===== config.mk =====
export PLATFORM = asap7
export DESIGN_NAME = osc_tick_gen
export DESIGN_NICKNAME = d
export VERILOG_FILES = /design/src/rtl/osc_tick_pkg.sv /design/src/rtl/osc_tick_ch.sv /design/src/rtl/osc_tick_gen.sv
export SDC_FILE = /design/constraint.sdc
export NUM_CORES = 1
export LEC_CHECK = 0
export BUFFER_PORTS_ARGS = -buffer_cell BUFx3_ASAP7_75t_R
export CAP_MARGIN = 20
export CORE_MARGIN = 1
export CORE_UTILIZATION = 32
export CORNER = TC
export DETAILED_ROUTE_END_ITERATION = 6
export PLACE_DENSITY = 0.53
export SLEW_MARGIN = 20
export SYNTH_ARGS = -nofsm -noshare
export SYNTH_HDL_FRONTEND = slang
export SYNTH_SLANG_ARGS = --single-unit

===== constraint.sdc =====
# times in ps, capacitances in fF
create_clock -name clk -period 450 [get_ports clk]
set_input_delay 45 -clock clk [delete_from_list [all_inputs] [get_ports clk]]
set_output_delay 45 -clock clk [all_outputs]
set_load 2 [all_outputs]

===== src/rtl/osc_tick_pkg.sv =====
// Shared constants, per-channel state record and divisor clamp for the oscillator tick generator.
package osc_tick_pkg;

   localparam int DIV_MIN   = 2;
   localparam int CH_IDX_W  = 4;
   localparam int OSC_DIV_W = 8;

   typedef struct packed {
      logic [OSC_DIV_W-1:0] cnt;
      logic [OSC_DIV_W-1:0] div_q;
      logic [OSC_DIV_W-1:0] div_p;
      logic                 pend;
   } ch_state_t;

   // Divisors below 2 cannot produce a tick and a square wave, so they are raised to 2.
   function automatic logic [OSC_DIV_W-1:0] clamp_div(input logic [OSC_DIV_W-1:0] d);
      return (d < OSC_DIV_W'(DIV_MIN)) ? OSC_DIV_W'(DIV_MIN) : d;
   endfunction

endpackage


===== src/rtl/osc_tick_ch.sv =====
// One divider channel: period counter, pending divisor, registered tick pulse and square wave.
module osc_tick_ch
   import osc_tick_pkg::*;
#(
   parameter int DEF_DIV = 2
) (
   input  logic                 clk,
   input  logic                 rst_n,
   input  logic                 en_i,
   input  logic                 sync_i,
   input  logic                 wr_i,
   input  logic [OSC_DIV_W-1:0] wr_div_i,
   output logic                 pend_o,
   output logic                 tick_o,
   output logic                 sq_o
);

   ch_state_t            st_q, st_d;
   logic                 en_q, en_d;
   logic                 tick_q, tick_d;
   logic                 sq_q, sq_d;
   logic                 run;
   logic                 wrap;
   logic [OSC_DIV_W-1:0] div_c;

   always_comb begin
      div_c  = clamp_div(wr_div_i);
      // The first enabled cycle only arms the channel, so a fresh start spans div_q+1 cycles.
      run    = en_i & en_q;
      wrap   = run & ~sync_i & (st_q.cnt == st_q.div_q - 1'b1);
      st_d   = st_q;
      en_d   = en_i;
      tick_d = wrap;
      sq_d   = run & (st_q.cnt < (st_q.div_q >> 1));
      if (!en_i) begin
         st_d.cnt = '0;
         if (st_q.pend) begin
            st_d.div_q = st_q.div_p;
            st_d.pend  = 1'b0;
         end
         if (wr_i) begin
            st_d.div_q = div_c;
         end
      end else begin
         if (sync_i || wrap) begin
            st_d.cnt = '0;
         end else if (run) begin
            st_d.cnt = st_q.cnt + 1'b1;
         end
         // A queued divisor only takes over at a period boundary, so no period is cut short.
         if (wrap && st_q.pend) begin
            st_d.div_q = st_q.div_p;
            st_d.pend  = 1'b0;
         end
         if (wr_i) begin
            st_d.div_p = div_c;
            st_d.pend  = 1'b1;
         end
      end
   end

   always_ff @(posedge clk or negedge rst_n) begin
      if (!rst_n) begin
         st_q.cnt   <= '0;
         st_q.div_q <= OSC_DIV_W'(DEF_DIV);
         st_q.div_p <= OSC_DIV_W'(DEF_DIV);
         st_q.pend  <= 1'b0;
         en_q       <= 1'b0;
         tick_q     <= 1'b0;
         sq_q       <= 1'b0;
      end else begin
         st_q       <= st_d;
         en_q       <= en_d;
         tick_q     <= tick_d;
         sq_q       <= sq_d;
      end
   end

   assign pend_o = st_q.pend;
   assign tick_o = tick_q;
   assign sq_o   = sq_q;

endmodule


===== src/rtl/osc_tick_gen.sv =====
// Multi-channel programmable tick / square-wave generator; decodes the divisor write port.
module osc_tick_gen
   import osc_tick_pkg::*;
#(
   parameter int NUM_CH  = 4,
   parameter int DIV_W   = OSC_DIV_W,
   parameter int DEF_DIV = 2
) (
   input  logic                clk,
   input  logic                rst_n,
   input  logic [NUM_CH-1:0]   en_i,
   input  logic                sync_i,
   input  logic                cfg_valid,
   output logic                cfg_ready,
   input  logic [CH_IDX_W-1:0] cfg_ch,
   input  logic [DIV_W-1:0]    cfg_div,
   output logic                cfg_err_o,
   output logic [NUM_CH-1:0]   tick_o,
   output logic [NUM_CH-1:0]   sq_o
);

   localparam int SLOTS = 1 << CH_IDX_W;

   logic [NUM_CH-1:0] pend;
   logic [SLOTS-1:0]  pend_all;
   logic [NUM_CH-1:0] wr;
   logic              ch_ok;
   logic              acc_ok;
   logic              err_d, err_q;

   // Unpopulated channel slots read as never pending, so writes to them are accepted and dropped.
   always_comb begin
      pend_all               = '0;
      pend_all[NUM_CH-1:0]   = pend;
      ch_ok                  = ({1'b0, cfg_ch} < (CH_IDX_W + 1)'(NUM_CH));
      cfg_ready              = ~ch_ok | ~pend_all[cfg_ch];
      acc_ok                 = cfg_valid & cfg_ready & ch_ok;
      err_d                  = cfg_valid & ~ch_ok;
   end

   always_ff @(posedge clk or negedge rst_n) begin
      if (!rst_n) begin
         err_q <= 1'b0;
      end else begin
         err_q <= err_d;
      end
   end

   assign cfg_err_o = err_q;

   genvar gi;
   generate
      for (gi = 0; gi < NUM_CH; gi++) begin : g_ch
         assign wr[gi] = acc_ok & (cfg_ch == CH_IDX_W'(gi));

         osc_tick_ch #(
            .DEF_DIV (DEF_DIV)
         ) u_ch (
            .clk      (clk),
            .rst_n    (rst_n),
            .en_i     (en_i[gi]),
            .sync_i   (sync_i),
            .wr_i     (wr[gi]),
            .wr_div_i (OSC_DIV_W'(cfg_div)),
            .pend_o   (pend[gi]),
            .tick_o   (tick_o[gi]),
            .sq_o     (sq_o[gi])
         );
      end
   endgenerate

endmodule


# [Word-level counts from Yosys, hierarchy flattened]
# Index checks and enable logic that the tools add are counted.
[word_totals] regBits=113 out_inout_bits=10
[classes] mux=39 addsub=8 magnitude_cmp=7 bitwise=27 n_reduce_logical=21 eq_ne=19
[ops] cell="$mux 8" n=21
[ops] cell="$mux 16" n=4
[ops] cell="$add 8x1->8 const B" n=4
[ops] cell="$eq 8x8->1" n=4
[ops] cell="$lt 8x7->1" n=4
[ops] cell="$sub 8x1->8 const B" n=4
[ops] cell="$ne 3x1->1 const B" n=8
[ops] cell="$and 1x1->1" n=23
[ops] cell="$reduce_and 2->1" n=8
[ops] cell="$mux 1" n=13
[ops] cell="$reduce_bool 3->1" n=4
[ops] cell="$eq 4x2->1 const B" n=2
[ops] cell="$lt 8x2->1 const B" n=1
[ops] cell="$ne 2x1->1 const B" n=4
[ops] cell="$lt 4x5->1 const B" n=1
[ops] cell="$bmux 1 s4" n=1
[ops] cell="$eq 4x1->1 const B" n=1
[ops] cell="$logic_and 1x1->1" n=4
[ops] cell="$logic_not 4->1" n=1
[ops] cell="$logic_or 1x1->1" n=4
[ops] cell="$lt 4x3->1 const B" n=1
[ops] cell="$not 1->1" n=3
[ops] cell="$or 1x1->1" n=1

# [Longest topological paths before layout]
# Gate-level depths: netlist (run 1).
[logic_depth] ltp_word=9 depth_mapped=8 mapped_depth_nobuf=6

# [Hierarchy]
# From an unflattened synthesis (run 1), not the netlist that was laid out.
[unflattened] cells_unflattened=774 hier_area_um2=106.492
[by_module_without_submodules] module="osc_tick_ch" n_inst=4 area_per_inst_um2=26.171 cells_each=189
[by_module_without_submodules] module="osc_tick_gen" n_inst=1 area_per_inst_um2=1.808 cells_each=18

# [Worst setup path before layout (run 1)]
# Ideal clock, no wire load.
[synth_path] kind="register to register" startpoint="reg g_ch[1].u_ch.st_q[10] (netlist bit)" endpoint="reg g_ch[1].u_ch.st_q[10] (netlist bit)" stages_incl_launch_ff=9 setup_slack_ps=104.3 setup_time_ps=18.9 arrival_time_ps=326.9 required_time_ps=431.1 period_less_slack_ps=345.7 path_cell_list="DFFASRHQNx1 BUFx6f AND5x1 XNOR2x2 OR5x1 OR5x1 BUFx6f NAND2x2 AO21x2"
[synth_between] elab_chain_len=6
[synth_rtl] item="start, declared" line="osc_tick_ch.sv:18" text="ch_state_t st_q, st_d;"
[synth_rtl] item="start signal, assigned" line="osc_tick_ch.sv:72" text="st_q <= st_d;"
[synth_rtl] item="$sub 8x1->8" line="osc_tick_ch.sv:30" text="wrap = run & ~sync_i & (st_q.cnt == st_q.div_q - 1'b1);"
[synth_rtl] item="$eq 8x8->1" line="osc_tick_ch.sv:30"
[synth_rtl] item="$and 1x1->1" line="osc_tick_ch.sv:30"
[synth_rtl] item="$logic_and 1x1->1" line="osc_tick_ch.sv:51" text="if (wrap && st_q.pend) begin"
[synth_rtl] item="$ne 2x1->1 (no source line)"
[synth_rtl] item="$reduce_and 2->1 (no source line)"
# No other way between the ends.
# A chain may end at the register's enable or synchronous reset.

# [Worst setup path after layout (run 1)]
[layout_path] startpoint="reg g_ch[1].u_ch.st_q[9] (netlist bit)" endpoint="reg g_ch[1].u_ch.st_q[10] (netlist bit)"
# The elaborated chain is that of the path after synthesis.

==> qor.csv, run 1 <==
stage,metric,value,unit
run_status,status,completed,
worst_setup_path,timing.critical_path.cells,AND5x1 -> XNOR2x2 -> OR5x1 -> OR5x1 -> NAND2x2 -> AO21x2,
sta,final_hold_viol_count,0,
routing,drc,0,
global_route,grt_pass1_wl,3420,microns
synth,ys_ff_latch,113,
placement,hpwl,1510,microns
worst_setup_path,crit_path_start_kind,register,
synth,synthArstFlopShare,100,%
synth,avgSynthCellArea,0.140,sq um
clock_network,clkLatencyLatePin,85,ps
clock_network,clkTransAtPathRegs,14,ps
synth,yosys_warnings,1,
synth,synthFlopType,DFFASRHQNx1,
final_layout,syn_to_final_growth,14.7,%
sta,relSlewSlack,44.7,%
worst_setup_path,r2r-start,g_ch[1].u_ch.st_q[9],
routing,firstDrtPassIters,3,
die,num_rows,66,
routing,first_iter_violations,122,
routing,ant_nets,0,
routing,wl_per_cell,2.03,microns
final_layout,drive_above_1_share,29.6,%
clock_network,clockRootBuffer,BUFx4,
hold_path,min_to,g_ch[3].u_ch.en_q,
synth,synth-seq-area-share,40.7,%
routing,via_per_inst,7.00,
global_route,grt_util_m3,12.0,%
die,die-area,405,sq um
hold_path,hold-path-cell-count,3,
worst_setup_path,path_common_cell,OR5x1,
placement,gp_congestion,0.529,
clock_network,clock-sinks,113,
sta,fin_tns_setup,0,ps
sta,setup_viol,0,
clock_network,cts_made_buffers,17,
placement,portBuffers,29,
pwr,p_leak,88.4,nW
final_layout,post-route-util,37.5,%
final_layout,diodes,0,
clock_network,cts_setup_buffers,0,
synth,syn_inst,751,
sta,period_share,88.8,%
hold_path,min-delay-start,en_i[3],
worst_setup_path,path_class,reg -> reg,
worst_setup_path,endpoint_kind,register,
global_route,grt_overflow_total,0,
clock_network,cts_tree,done,
worst_setup_path,critPathTopFamily,simple AND/OR/NAND/NOR gates,
worst_setup_path,crit_fanout,10,
global_route,grt.busiest_layer,M2,
worst_setup_path,rr_worst_depth,6,
sta,finalCriticalPeriod,399,ps
synth,yosysUniqueCellTypes,41,
routing,wl_m3,982,microns
pwr,power_density,8040,mW/mm^2
hold_path,hold_path.class,in -> reg,
worst_setup_path,max_stage_delay,90,ps
global_route,grt_max_degree,44,
global_route,m2_usage,16.7,%
pwr,irDropWorstVdd,2.60,mV
global_route,grt_use_m4,1.84,%
sta,clock.fmax,2.50,GHz
die,die_w,20.1,microns
global_route,grt_pass1_vias,6624,
routing,wl_m2,970,microns
worst_setup_path,r2r-end,g_ch[1].u_ch.st_q[10],
die,core_area,322,sq um
sta,skew,5.68,ps
sta,grt_setup_unrepaired,false,
worst_setup_path,cp_data_required_time,520,ps
global_route,grt_usage,6.56,%
routing,m4_length,131,microns
worst_setup_path,rrSetupSlack,51,ps
worst_setup_path,critPathArrivalTime,469,ps
worst_setup_path,cp_num_buf_inv,0,
worst_setup_path,cp_slowest_cell,DFFASRHQNx1,
clock_network,clock_path_buffers,2,
routing,vias,7301,
sta,drv_slew,0,
routing,drt-total-wl,2120,microns
die,ios,30,
clock_network,cts.htree.levels,4,
die,initial_core_util,32.6,%
die,fp.dieH,20.1,microns
synth,synth_area,105,sq um
job,cap_violations,0,
final_layout,final_net_count,918,
sta,worstMarginPinSlew,177,ps
## through the flow
step	hold WS [ps]	instances	total power, mW	worst slack (ps)	area (sq um)
2_1_floorplan	18.3	863	0.570	104	110
5_1_grt	0.514	1043	1.00	40.9	121
3_3_place_gp	55.6	990	0.597	58.4	114
6_report	5.18	1043	0.970	50.6	121
4_1_cts	0.678	1043	0.978	53.3	121
3_5_place_dp	56.3	990	0.598	55.9	114
## kinds of logic (layout without fill, tap and decap cells)
kind of cell	count (synthesis)	in the layout	synth area share, %
compound gates	191	191	19.8
other cells	1	113	0.0416
flops	113	113	40.7
xor+xnor	50	50	7.62
fa+ha+maj	2	2	0.249
simple gates	270	270	24.8
buf+inv	124	172	6.76
## final cells by class
type / count / area, sq um
clock inverter: 4 / 0.335
fill: 1608 / 202
tie: 113 / 4.94
timing repair buffer: 55 / 4.51
clock buffer: 28 / 5.32
multi-input combinational: 513 / 55.2
inverter: 85 / 3.72
tap: 132 / 3.85
sequential: 113 / 42.8
## worst max path at each step
stage	cells past startpoint	slack, ps	from	to
floorplan	8	104	g_ch[1].u_ch.st_q[10]	g_ch[1].u_ch.st_q[10]
global placement	6	58	g_ch[1].u_ch.st_q[9]	g_ch[1].u_ch.st_q[10]
detailed placement	6	56	g_ch[1].u_ch.st_q[9]	g_ch[1].u_ch.st_q[10]
CTS	6	53	g_ch[1].u_ch.st_q[9]	g_ch[1].u_ch.st_q[10]
global route	6	41	g_ch[1].u_ch.st_q[9]	g_ch[1].u_ch.st_q[10]
finish	6	51	g_ch[1].u_ch.st_q[9]	g_ch[1].u_ch.st_q[10]
## registers in the layout, indices dropped and copies added (netlist names)
register,count
g_ch.u_ch.pend_o,4
g_ch.u_ch.sq_o,4
g_ch.u_ch.st_q,96
g_ch.u_ch.en_q,4
cfg_err_o,1
g_ch.u_ch.tick_o,4
## synthesized netlist by cell type, drive strengths merged, types with 4 or more instances
cell	number	area, sq um
AND2	32	2.80
AND3	69	6.04
AND4	16	1.69
AND5	12	2.10
AO21	57	5.00
AO22	5	0.656
AO221	4	0.583
AOI21	27	3.15
BUF	39	3.40
DFFASRHQN	113	42.8
INV	85	3.72
NAND2	40	3.62
NOR2	29	2.54
NOR3	8	1.28
OA21	42	4.29
OA211	25	2.92
OA22	4	0.583
OAI21	16	1.87
OR2	12	1.05
OR3	33	2.89
OR4	11	1.12
OR5	7	0.831
XNOR2	27	4.33
XOR2	23	3.69
## worst min-delay path: cells and delay by family
family	cells	cell delay [ps]
buf+inv	3	57
## per-layer routing
layer	part of all wire, %	up-vias
M7	0	-
M6	0	0
M5	1.7	0
M4	6.2	28
M3	46	276
M2	46	4201
M1	-	2796
## layout by cell type, fill, tap and decap left out, drive strengths merged, types with 8 or more instances in the layout
| cell type | netlist | final |
|---|---|---|
| BUF | 39 | 83 |
| OAI21 | 16 | 16 |
| AO21 | 57 | 57 |
| AOI21 | 27 | 27 |
| OR2 | 12 | 12 |
| OA21 | 42 | 42 |
| NAND2 | 40 | 40 |
| XNOR2 | 27 | 27 |
| XOR2 | 23 | 23 |
| NOR2 | 29 | 29 |
| INV | 85 | 89 |
| AND2 | 32 | 32 |
| TIEHI | 1 | 113 |
| AND5 | 12 | 12 |
| AND4 | 16 | 16 |
| DFFASRHQN | 113 | 113 |
| OR4 | 11 | 11 |
| OR3 | 33 | 33 |
| OA211 | 25 | 25 |
| AND3 | 69 | 69 |
| NOR3 | 8 | 8 |
## report_power, final
group	switching, mW	internal (mW)	total (mW)
Combinational	0.113	0.132	0.245
Sequential	0.0609	0.291	0.352
Clock	0.129	0.245	0.373
Total	0.302	0.668	0.970
## timing repair
item                      CTS  global route
hold buffers               21             0
gates resized for setup     0             0
hold endpoints to repair   67             0
(Power assumes the default switching activity.)
==> inputs of run 2 (changes only) <==
RECOVER_POWER = 25   (was default)
SYNTH_HIERARCHICAL = 1   (was default)
SYNTH_MINIMUM_KEEP_SIZE = 0   (was default)
==> run 2 against run 1 <==
Effect of this change:
- critical path depth is 1 higher
- first-iteration DRC count grew 57%
- non-clock buffer count increased by 3
- clock-buffer cell count decreased by 8
- total power decreased by 15%
- largest cell class unchanged
- highest routed layer unchanged
==> qor.csv, run 2 <==
stage,metric,value,unit
placement,dp_cells,1020,
synth,synthFlopType,DFFASRHQNx1,
clock_network,clkLatencyLatePin,85,ps
final_layout,syn_to_final_growth,13.7,%
synth,post-synth-top-count-cell,DFFASRHQNx1,
sta,relSlewSlack,24.9,%
routing,drc,0,
clock_network,cts-resized-gates,0,
die,core_area,329,sq um
synth,synth_top_area_cell,DFFASRHQNx1,
worst_setup_path,critPathLaunch,g_ch[0].u_ch/st_q[11],
global_route,grt_max_degree,45,
synth,synth-seq-area-share,40.2,%
worst_setup_path,cp_slowest_cell,DFFASRHQNx1,
sta,clock.fmax,2.58,GHz
sta,period_share,86.0,%
synth,yosysUniqueCellTypes,32,
routing,top_layer_used,M5,
sta,final_hold_viol_count,0,
routing,vias,7093,
run_status,status,completed,
routing,wl_per_cell,1.90,microns
die,die_w,20.2,microns
job,cap_violations,0,
worst_setup_path,critPathArrivalTime,451,ps
pwr,p_leak,93.6,nW
worst_setup_path,critPathTopFamily,simple AND/OR/NAND/NOR gates,
final_layout,top_register,g_ch.u_ch/st_q,
sta,fin_tns_setup,0,ps
worst_setup_path,cp_data_required_time,514,ps
synth,avgSynthCellArea,0.138,sq um
final_layout,layout_common_cells,"DFFASRHQNx1, TIEHIx1, NAND2x1",
placement,gp_congestion,0.540,
sta,drv_slew,0,
die,fp.dieH,20.2,microns
worst_setup_path,crit_fanout,16,
synth,synth_top_cell_area_share,40.2,%
final_layout,drive_above_1_share,29.6,%
clock_network,clkTransAtPathRegs,16,ps
final_layout,diodes,0,
die,initial_core_util,32.3,%
final_layout,final_net_count,943,
hold_path,min-delay-start,cfg_ch[3],
sta,finalCriticalPeriod,387,ps
final_layout,finalNonFillerCells,1070,
hold_path,hold_path.class,in -> reg,
clock_network,cts_tree,done,
routing,wl_m2,934,microns
synth,syn_inst,774,
pwr,power_density,6820,mW/mm^2
synth,synth_area,106,sq um
synth,synthArstFlopShare,100,%
synth,yosys_warnings,36,
global_route,grt_pass1_vias,6377,
die,num_rows,67,
die,die-area,410,sq um
clock_network,clock-sinks,113,
routing,ant_nets,0,
worst_setup_path,path_common_cell,AND4x1,
sta,setup_viol,0,
synth,ys_ff_latch,113,
worst_setup_path,endpoint_kind,register,
sta,grt_setup_unrepaired,false,
placement,hpwl,1400,microns
sta,worstMarginPinSlew,240,ps
synth,synth.area.top_cells,"DFFASRHQNx1, NAND2x1, OA21x2",
routing,m4_length,129,microns
clock_network,clockRootBuffer,BUFx4,
clock_network,cts_made_buffers,17,
final_layout,largest_reg_flops,96,
routing,first_iter_violations,192,
clock_network,clock_path_buffers,2,
clock_network,cts_setup_buffers,0,
placement,portBuffers,29,
global_route,grt_overflow_total,0,
worst_setup_path,path_class,reg -> reg,
die,ios,30,
worst_setup_path,crit_path_start_kind,register,
clock_network,cts.htree.levels,4,
routing,wl_m3,931,microns
synth,synthTopCellsByCount,"DFFASRHQNx1, NAND2x1, INVx1, OA21x2, AO21x1",
worst_setup_path,r2r-start,g_ch[0].u_ch/st_q[11],
worst_setup_path,timing.critical_path.cells,AND4x1 -> XNOR2x2 -> OR3x1 -> AND4x1 -> AO221x1 -> NAND2x1 -> OA21x2,
sta,skew,5.51,ps
worst_setup_path,cp_num_buf_inv,0,
routing,via_per_inst,6.63,
routing,drt-total-wl,2030,microns
routing,firstDrtPassIters,4,
global_route,grt_pass1_wl,3270,microns
worst_setup_path,max_stage_delay,79,ps
pwr,irDropWorstVdd,2.33,mV
global_route,grt_usage,6.22,%
[run 2: path summary, 6_finish.rpt]
check | to | slack, ps | depth (start not counted)
max in group asynchronous | g_ch[2].u_ch/st_q[24] | 264 | 4
min in group asynchronous | g_ch[3].u_ch/st_q[13] | 33 | 3
hold reg to reg | g_ch[0].u_ch/st_q[5] | 72 | 2
setup / recovery | g_ch[0].u_ch/st_q[16] | 63 | 7
hold / removal | cfg_err_o | 7 | 3
setup reg to reg | g_ch[0].u_ch/st_q[16] | 63 | 7
[run 2: kinds of logic (layout without fill, tap and decap cells)]
family                     after synthesis  after routing  share of synthesized area [%]
and+or+nand+nor                        316            316                           27.5
AOI/OAI and AO/OA                      163            163                           16.0
buffers and inverters                  117            171                           7.38
DFF                                    113            113                           40.2
xor gates and xnor gates                44             44                           6.79
adders and majority gates               16             16                           1.97
other                                    5            113                          0.205
[run 2: cell type report]
| cell class | instances | area, sq um |
|---|---|---|
| fill | 1638 | 208 |
| multi-input combinational | 539 | 55.6 |
| sequential | 113 | 42.8 |
| tie | 113 | 4.94 |
| timing repair buffer | 58 | 4.69 |
| clock buffer | 20 | 3.95 |
| tap | 134 | 3.91 |
| inverter | 81 | 3.54 |
| clock inverter | 12 | 1.59 |
[run 2: repair_timing]
item | CTS | global route
endpoints found under the hold margin | 69 | 7
hold buffers | 17 | 1
setup endpoints to repair | 0 | 0
[run 2: power by group]
group | switching, mW | total (mW) | internal [mW]
sequential | 0.0380 | 0.311 | 0.273
clock | 0.150 | 0.346 | 0.196
combinational | 0.0760 | 0.168 | 0.0922
total | 0.264 | 0.825 | 0.561
[run 2: metal layers]
metal | global-route usage, % | vias to the layer above
M1 | - | 2766
M2 | 16.0 | 4037
M3 | 11.2 | 264
M4 | 2.01 | 26
M5 | 1.45 | 0
M6 | 0 | 0
M7 | 0 | -
[run 2: metrics by stage]
step | utilization [%] | total power, mW | hold slack (ps) | setup slack [ps] | area [sq um]
finish | 36.8 | 0.825 | 7.26 | 63.0 | 121
global route | 36.8 | 0.853 | 2.48 | 47.8 | 121
CTS | 36.8 | 0.831 | 0.848 | 63.1 | 121
detailed placement | 34.7 | 0.482 | 58.0 | 69.2 | 114
global placement | 34.7 | 0.481 | 57.9 | 69.8 | 114
floorplan | - | 0.455 | 18.3 | 108 | 111
[run 2: tightest hold or removal path: stages]
cell and delay (ps):
BUFx3 16, OA21x2 25, BUFx2 19
